### config.mk
export PLATFORM = asap7
export DESIGN_NAME = uart_tx_mmio
export DESIGN_NICKNAME = d
export VERILOG_FILES = /design/src/rtl/uart_tx_mmio.sv
export SDC_FILE = /design/constraint.sdc
export NUM_CORES = 1
export LEC_CHECK = 0
export BUFFER_PORTS_ARGS = -buffer_cell BUFx2_ASAP7_75t_R
export CAP_MARGIN = 25
export CORE_MARGIN = 1.5
export CORE_UTILIZATION = 50
export CORNER = TC
export DETAILED_ROUTE_END_ITERATION = 8
export PLACE_DENSITY = 0.85
export SYNTH_ARGS = -nofsm -noshare
export SYNTH_HDL_FRONTEND = slang
export SYNTH_SLANG_ARGS = --single-unit
### constraint.sdc
# times in ps, capacitances in fF
create_clock -name clk -period 800 [get_ports clk]
set_clock_uncertainty 5 [all_clocks]
set_input_delay 160 -clock clk [delete_from_list [all_inputs] [get_ports clk]]
set_output_delay 160 -clock clk [all_outputs]
set_load 5 [all_outputs]
### src/rtl/uart_tx_mmio.sv
// Memory-mapped 8N1 UART transmitter with a small transmit FIFO and a sticky overflow flag.
// Define SALAGA_UART_SIM_PRINT_EN to echo each accepted character to stdout in simulation.
module uart_tx_mmio #(
  parameter logic [31:0] MM_ADDR      = 32'h0000_0054,
  parameter int unsigned CLKS_PER_BIT = 16,
  parameter int unsigned FIFO_DEPTH   = 4
) (
  input  logic        clk,
  input  logic        reset,
  input  logic [31:0] ip_data_addr,
  input  logic        ip_data_wr,
  input  logic [3:0]  ip_data_mask,
  input  logic [31:0] ip_data_from_proc,
  input  logic        ip_data_rd,
  output logic        op_data_valid,
  output logic [31:0] op_data_to_proc,
  output logic        op_uart_tx
);

  localparam int unsigned   PtrW      = $clog2(FIFO_DEPTH);
  localparam logic [15:0]   BaudMax   = 16'(CLKS_PER_BIT - 1);
  localparam logic [PtrW:0] CountFull = (PtrW + 1)'(FIFO_DEPTH);

  typedef enum logic [1:0] {StIdle, StStart, StData, StStop} state_e;

  state_e        r_state;
  logic [15:0]   r_baud;
  logic [2:0]    r_bit;
  logic [7:0]    r_shift;
  logic          r_tx;

  logic [7:0]    r_fifo [FIFO_DEPTH];
  logic [PtrW-1:0] r_wr_ptr;
  logic [PtrW-1:0] r_rd_ptr;
  logic [PtrW:0] r_count;
  logic          r_ovf;

  logic w_addr_hit;
  logic w_store;
  logic w_rd_hit;
  logic w_full;
  logic w_empty;
  logic w_baud_end;
  logic w_pop;
  logic w_push;
  logic w_drop;
  logic w_tx_ready;
  logic w_tx_idle;
  logic w_unused;

  assign w_addr_hit = (ip_data_addr == MM_ADDR);
  assign w_store    = ip_data_wr && w_addr_hit && ip_data_mask[0];
  assign w_rd_hit   = ip_data_rd && w_addr_hit;
  assign w_full     = (r_count == CountFull);
  assign w_empty    = (r_count == '0);
  assign w_baud_end = (r_baud == BaudMax);

  // The FSM takes the head byte either from IDLE or at the very last STOP cycle (no idle gap).
  assign w_pop  = !w_empty && ((r_state == StIdle) || ((r_state == StStop) && w_baud_end));
  assign w_push = w_store && (!w_full || w_pop);
  assign w_drop = w_store && w_full && !w_pop;

  assign w_tx_ready = !w_full;
  assign w_tx_idle  = w_empty && (r_state == StIdle);

  assign op_data_valid   = w_rd_hit;
  assign op_data_to_proc = op_data_valid ? {29'b0, r_ovf, w_tx_idle, w_tx_ready} : 32'b0;
  assign op_uart_tx      = r_tx;

  assign w_unused = ^{ip_data_from_proc[31:8], ip_data_mask[3:1]};

  always_ff @(posedge clk or negedge reset) begin
    if (!reset) begin
      r_wr_ptr <= '0;
      r_rd_ptr <= '0;
      r_count  <= '0;
      r_ovf    <= 1'b0;
    end else begin
      if (w_push) r_wr_ptr <= r_wr_ptr + 1'b1;
      if (w_pop)  r_rd_ptr <= r_rd_ptr + 1'b1;
      if (w_push && !w_pop) begin
        r_count <= r_count + 1'b1;
      end else if (!w_push && w_pop) begin
        r_count <= r_count - 1'b1;
      end
      // A drop on the same edge as a status read keeps the flag set.
      if (w_drop) begin
        r_ovf <= 1'b1;
      end else if (w_rd_hit) begin
        r_ovf <= 1'b0;
      end
    end
  end

  always_ff @(posedge clk) begin
    if (w_push) r_fifo[r_wr_ptr] <= ip_data_from_proc[7:0];
  end

  always_ff @(posedge clk or negedge reset) begin
    if (!reset) begin
      r_state <= StIdle;
      r_baud  <= '0;
      r_bit   <= '0;
      r_shift <= '0;
      r_tx    <= 1'b1;
    end else begin
      case (r_state)
        StIdle: begin
          if (w_pop) begin
            r_shift <= r_fifo[r_rd_ptr];
            r_baud  <= '0;
            r_tx    <= 1'b0;
            r_state <= StStart;
          end
        end
        StStart: begin
          if (w_baud_end) begin
            r_baud  <= '0;
            r_bit   <= '0;
            r_tx    <= r_shift[0];
            r_state <= StData;
          end else begin
            r_baud <= r_baud + 1'b1;
          end
        end
        StData: begin
          if (w_baud_end) begin
            r_baud <= '0;
            if (r_bit == 3'd7) begin
              r_bit   <= '0;
              r_tx    <= 1'b1;
              r_state <= StStop;
            end else begin
              r_bit   <= r_bit + 1'b1;
              r_shift <= {1'b0, r_shift[7:1]};
              r_tx    <= r_shift[1];
            end
          end else begin
            r_baud <= r_baud + 1'b1;
          end
        end
        StStop: begin
          if (w_baud_end) begin
            r_baud <= '0;
            if (w_pop) begin
              r_shift <= r_fifo[r_rd_ptr];
              r_tx    <= 1'b0;
              r_state <= StStart;
            end else begin
              r_tx    <= 1'b1;
              r_state <= StIdle;
            end
          end else begin
            r_baud <= r_baud + 1'b1;
          end
        end
        default: begin
          r_tx    <= 1'b1;
          r_state <= StIdle;
        end
      endcase
    end
  end

`ifdef SALAGA_UART_SIM_PRINT_EN
  always @(posedge clk) begin
    if (reset && w_push) begin
      $write("%c", ip_data_from_proc[7:0]);
    end
  end
`else
`endif

endmodule

---- Yosys cells after proc, flatten, opt, wreduce, memory -nomap -nowiden ----
Memory sizes are Yosys's and may differ from the RTL's.
Cells that the tools add are included.
word-level totals
  output and inout port bits .............. 34
  ROM bits ................................ 0
  RAM bits ................................ 32
  latch bits .............................. 0
  memories ................................ 1
  word-level logic and storage cells ...... 90
  input port bits ......................... 72
  register bits ........................... 38
memory list
  name    depth  width  read ports  clocked after memory_dff  wr ports  RTL line  text
  r_fifo  4      8      1           0                         1         32        logic [7:0] r_fifo [FIFO_DEPTH];
operators by class
  shift-type cells ........................ 0
  add/sub/neg operators ................... 6
  reduce and logical (&&, ||, !) cells .... 28
  multiplexer cells ....................... 33
  divide/modulo/power cells ............... 0
  $lt $le $gt $ge ......................... 0
  eq/ne operators ......................... 13
  multiply operators ...................... 0
  bitwise gates (word level) .............. 0
operators by type and width
  kind                                                   count
  equality test 32 x 7 -> 1 bit (second input constant)  1
  two-way mux 16 bit                                     2
  two-way mux 8 bit                                      4
  one-hot mux 16 bit (2 select lines)                    1
  one-hot mux 8 bit (3 select lines)                     1
  two-way mux 3 bit                                      6
  adder 16 x 1 -> 16 bit (second input constant)         1
  equality test 16 x 4 -> 1 bit (second input constant)  1
  != test 2 bit (second input constant)                  6
  logical AND 1 bit                                      11
  two-way mux 1 bit                                      11
  two-way mux 2 bit                                      5
  one-hot mux 2 bit (4 select lines)                     1
  AND reduction 4 bit                                    2
  adder 3 x 1 -> 3 bit (second input constant)           2
  equality test 3 bit (second input constant)            2
  one-hot mux 3 bit (2 select lines)                     1
  nonzero test 2 bit                                     3
  AND reduction 5 bit                                    1
  adder 2 x 1 -> 2 bit (second input constant)           2
  equality test 2 bit (second input constant)            2
  logical NOT 1 bit                                      4
  one-hot mux 1 bit (4 select lines)                     1
  logical NOT 3 bit                                      1
  other kinds (7)                                        8

---- Depth between registers and ports, before layout ----
  word-level depth ........................ 10
  mapped depth ............................ 12
  mapped depth without buffers ............ 7

---- Worst setup path before layout ----
OpenSTA, ideal clock, no wires.
  path type ............................... in2out
  start ................................... input ip_data_addr[13]
  end ..................................... output op_data_to_proc[0]
  required time ........................... 635.0 ps
  buffers on the path ..................... 0
  arrival ................................. 349.7 ps
  stages on the path ...................... 5
  slack ................................... 285.3 ps
  cell sequence ........................... OR4x1 OR5x1 OR3x1 NOR2x1 AND3x1
on the way
  word-level cells in the longest chain between the ends .. 3
ends and longest elaborated chain
  item                           RTL line  text
  start: declaration             10        input logic [31:0] ip_data_addr,
  equality test 32 x 7 -> 1 bit  51        assign w_addr_hit = (ip_data_addr == MM_ADDR);
  logical AND 1 bit              53        assign w_rd_hit = ip_data_rd && w_addr_hit;
  two-way mux 3 bit              67        assign op_data_to_proc = op_data_valid ? {29'b0, r_ovf, w_tx_idle, w_tx_ready} : 32'b0;
  end: declaration               16        output logic [31:0] op_data_to_proc,
No other way between the ends.

---- Worst setup path in the final report ----
  start ................................... input ip_data_addr[21]
  end ..................................... output op_data_to_proc[1]
The elaborated chain is that of the path after synthesis.

==> impl_metrics.ini <==
[routing]
drc = 0
dr.first_iter.drc_count = 85
wl_per_cell_um = 1.76
vias_per_cell = 6.72
first_pass_iters = 4
wl_um = 1050
dr_total_vias = 3991
ant_nets = 0

[finish]
syn_to_final_growth_pct = 11.4
multi_input_area_um2 = 27.3
antenna_cells = 0
nNetsFinal = 584
fin_cells = 594
seqCellArea_um2 = 23.7
layout_commonest_cell = BUFx2
post-route-util_pct = 56.9
drive_above_1_share_pct = 27.1
fill_cells = 549
final_cell_mix = 49 x BUFx2, 46 x AO21x1, 41 x INVx1

[clock_network]
cts_hold_buf = 0
clkLatencyLatePin_ps = 63
cts_setup_buffers = 0
clockBufferDepth = 2
numCtsBuffers = 9
clock-sinks = 70
htreeDepth = 3
cts_resized = 0
root_buffer = BUFx4
cts_tree = built
path_clk_slew_ps = 23

[placement]
dp.cells = 579
place_hpwl_um = 772
portBuffers = 49
gp_congestion = 0.547

[timing]
fin_crit_sh_pct = 68.4
rsz0062_at_grt = no
setup_viol = 0
period_minus_slack_ps = 547
worst_hold_slack_ps = 61.8
drv_slew = 0
slew_headroom_pct = 39.6
timing.setup.tns_ps = 0
worst-slew-pin-transition_ps = 193
hold_viol = 0
fmax_mhz = 1830

[setup_path]
r2r-start = r_baud[8]$_DFFE_PN0P_
cp_cell_sequence = BUFx2 -> OR4x1 -> OR5x1 -> OR3x1 -> NOR2x1 -> AND3x1 -> BUFx2
r2r-end = r_fifo[2][2]$_DFFE_PP_
worstSetupEndpointType = output port
reg2regPathDepth = 7
cpMaxStageDelayCell = OR5x1
max_stage_delay_ps = 48
rrSetupSlack_ps = 365
crit_path_frequent_cell = BUFx2
crit_arrival_ps = 382
crit_type = input pin to output port
cp_max_fo = 4
critical_path_required_ps = 635
cp-start-kind = input pin

[floorplanning]
dieArea_um2 = 188
io_pins = 106
floorplan.initialDensity_pct = 51.1
num_rows = 39
fp.dieW_um = 13.7
core_area_um2 = 112
die_h_um = 13.7

[pwr]
report.power.total_w = 0.000180
ir_worst_vdd_mv = 1.23
p_per_area_nw_per_um2 = 2830
p_leak_nw = 55.5

[grt]
grt_max_degree = 39
grt_first_pass_wirelength_um = 1730
first_global_vias = 3735
globalRouteTotalUtil_pct = 6.71
gr-total-overflow = 0

[synth]
syn_area_um2 = 57.2
synth_seq_cells = 70
syn_inst = 439
ys_warn_count = 1
postSynthAreaPerCell_um2 = 0.130
yosysSeqAreaShare_pct = 41.5
ys_types = 36

[min_path]
min_to = r_bit[2]$_DFFE_PN0P_
hold_path_depth = 1
worstHoldStart = r_bit[2]$_DFFE_PN0P_
hp-class = register to register

[outcome]
status = complete, no violations

[flow_run]
cap_violations = 0
stage by stage:
stage          instance area, um^2  setup slack, ps
3_5_place_dp                  61.6              252
3_3_place_gp                  61.6              252
4_1_cts                       63.7              252
6_report                      63.7              253
2_1_floorplan                 60.1              285
5_1_grt                       63.7              243
cell usage after synthesis:
library cell	count	area share [%]
AND2x2	17	2.6
AND2x4	1	0.25
AND3x1	14	2.1
AND4x1	6	1.1
AND5x1	1	0.20
AO21x1	46	7.0
AO221x1	1	0.25
AO32x1	4	0.82
AOI21x1	12	2.4
BUFx2	41	5.2
BUFx3	5	0.76
BUFx4f	1	0.20
BUFx6f	5	1.3
DFFASRHQNx1	38	25
DFFHQNx1	32	16
INVx1	41	3.1
NAND2x1	34	5.2
NAND3x1	1	0.28
NOR2x1	30	4.6
NOR2x2	1	0.25
NOR3x1	2	0.56
OA211x2	17	3.5
OA21x2	26	4.6
OA22x2	1	0.25
OAI21x1	7	1.4
OAI22x1	2	0.51
OR2x2	2	0.31
OR3x1	12	1.8
OR3x2	1	0.18
OR4x1	22	3.9
OR4x2	1	0.20
OR5x1	4	0.82
TIEHIx1	1	0.076
TIELOx1	1	0.076
XNOR2x2	7	2.0
XOR2x2	2	0.56
worst max-delay path: cells and delay by family:
| family | cells | cell delay [ps] |
|---|---|---|
| buffers and inverters | 2 | 43 |
| AND/OR/NAND/NOR | 5 | 178 |
layer usage:
metal	routed length [um]	global-route usage, %	share of wire (%)
M2	365	13.9	35
M3	520	13.6	50
M4	112	2.56	11
M5	48	2.67	4.6
M6	0	0	0
M7	0	0	0
cell type report:
class                           count  share of cell area [%]
Timing Repair Buffer               49                    5.61
Clock buffer                       11                    2.81
Tie cell                           67                    4.60
Sequential cell                    70                    37.2
Inverter                           41                    2.81
Multi-Input combinational cell    274                    42.9
Tap cell                           78                    3.57
Clock inverter                      4                   0.458
registers in the layout (all words and copies together) (netlist names), 2 cells and up:
signal	flops
r_rd_ptr	2
r_baud	16
r_shift	8
r_count	3
r_fifo	32
r_state	2
r_bit	3
r_wr_ptr	2
worst max path at each step:
| stage | from | to | depth (start not counted) |
|---|---|---|---|
| 2_1_floorplan | ip_data_addr[13] | op_data_to_proc[0] | 5 |
| 3_3_place_gp | ip_data_addr[13] | op_data_to_proc[0] | 7 |
| 3_5_place_dp | ip_data_addr[13] | op_data_to_proc[1] | 7 |
| 4_1_cts | ip_data_addr[21] | op_data_to_proc[1] | 7 |
| 5_1_grt | ip_data_addr[13] | op_data_to_proc[0] | 7 |
| 6_report | ip_data_addr[21] | op_data_to_proc[1] | 7 |
logic make-up after synthesis:
| kind of cell | share of synthesized area (%) |
|---|---|
| simple gates | 24.4 |
| compound gates | 20.8 |
| buf+inv | 10.6 |
| flops | 41.5 |
| xor+xnor | 2.52 |
| other cells | 0.153 |
power by group:
part | internal, W | switching (W) | total, W
Combinational | 0.00000307 | 0.00000866 | 0.0000118
Clock | 0.0000470 | 0.0000382 | 0.0000852
Sequential | 0.0000830 | 0.000000000000157 | 0.0000831
Power figures use the tool's default switching activity.
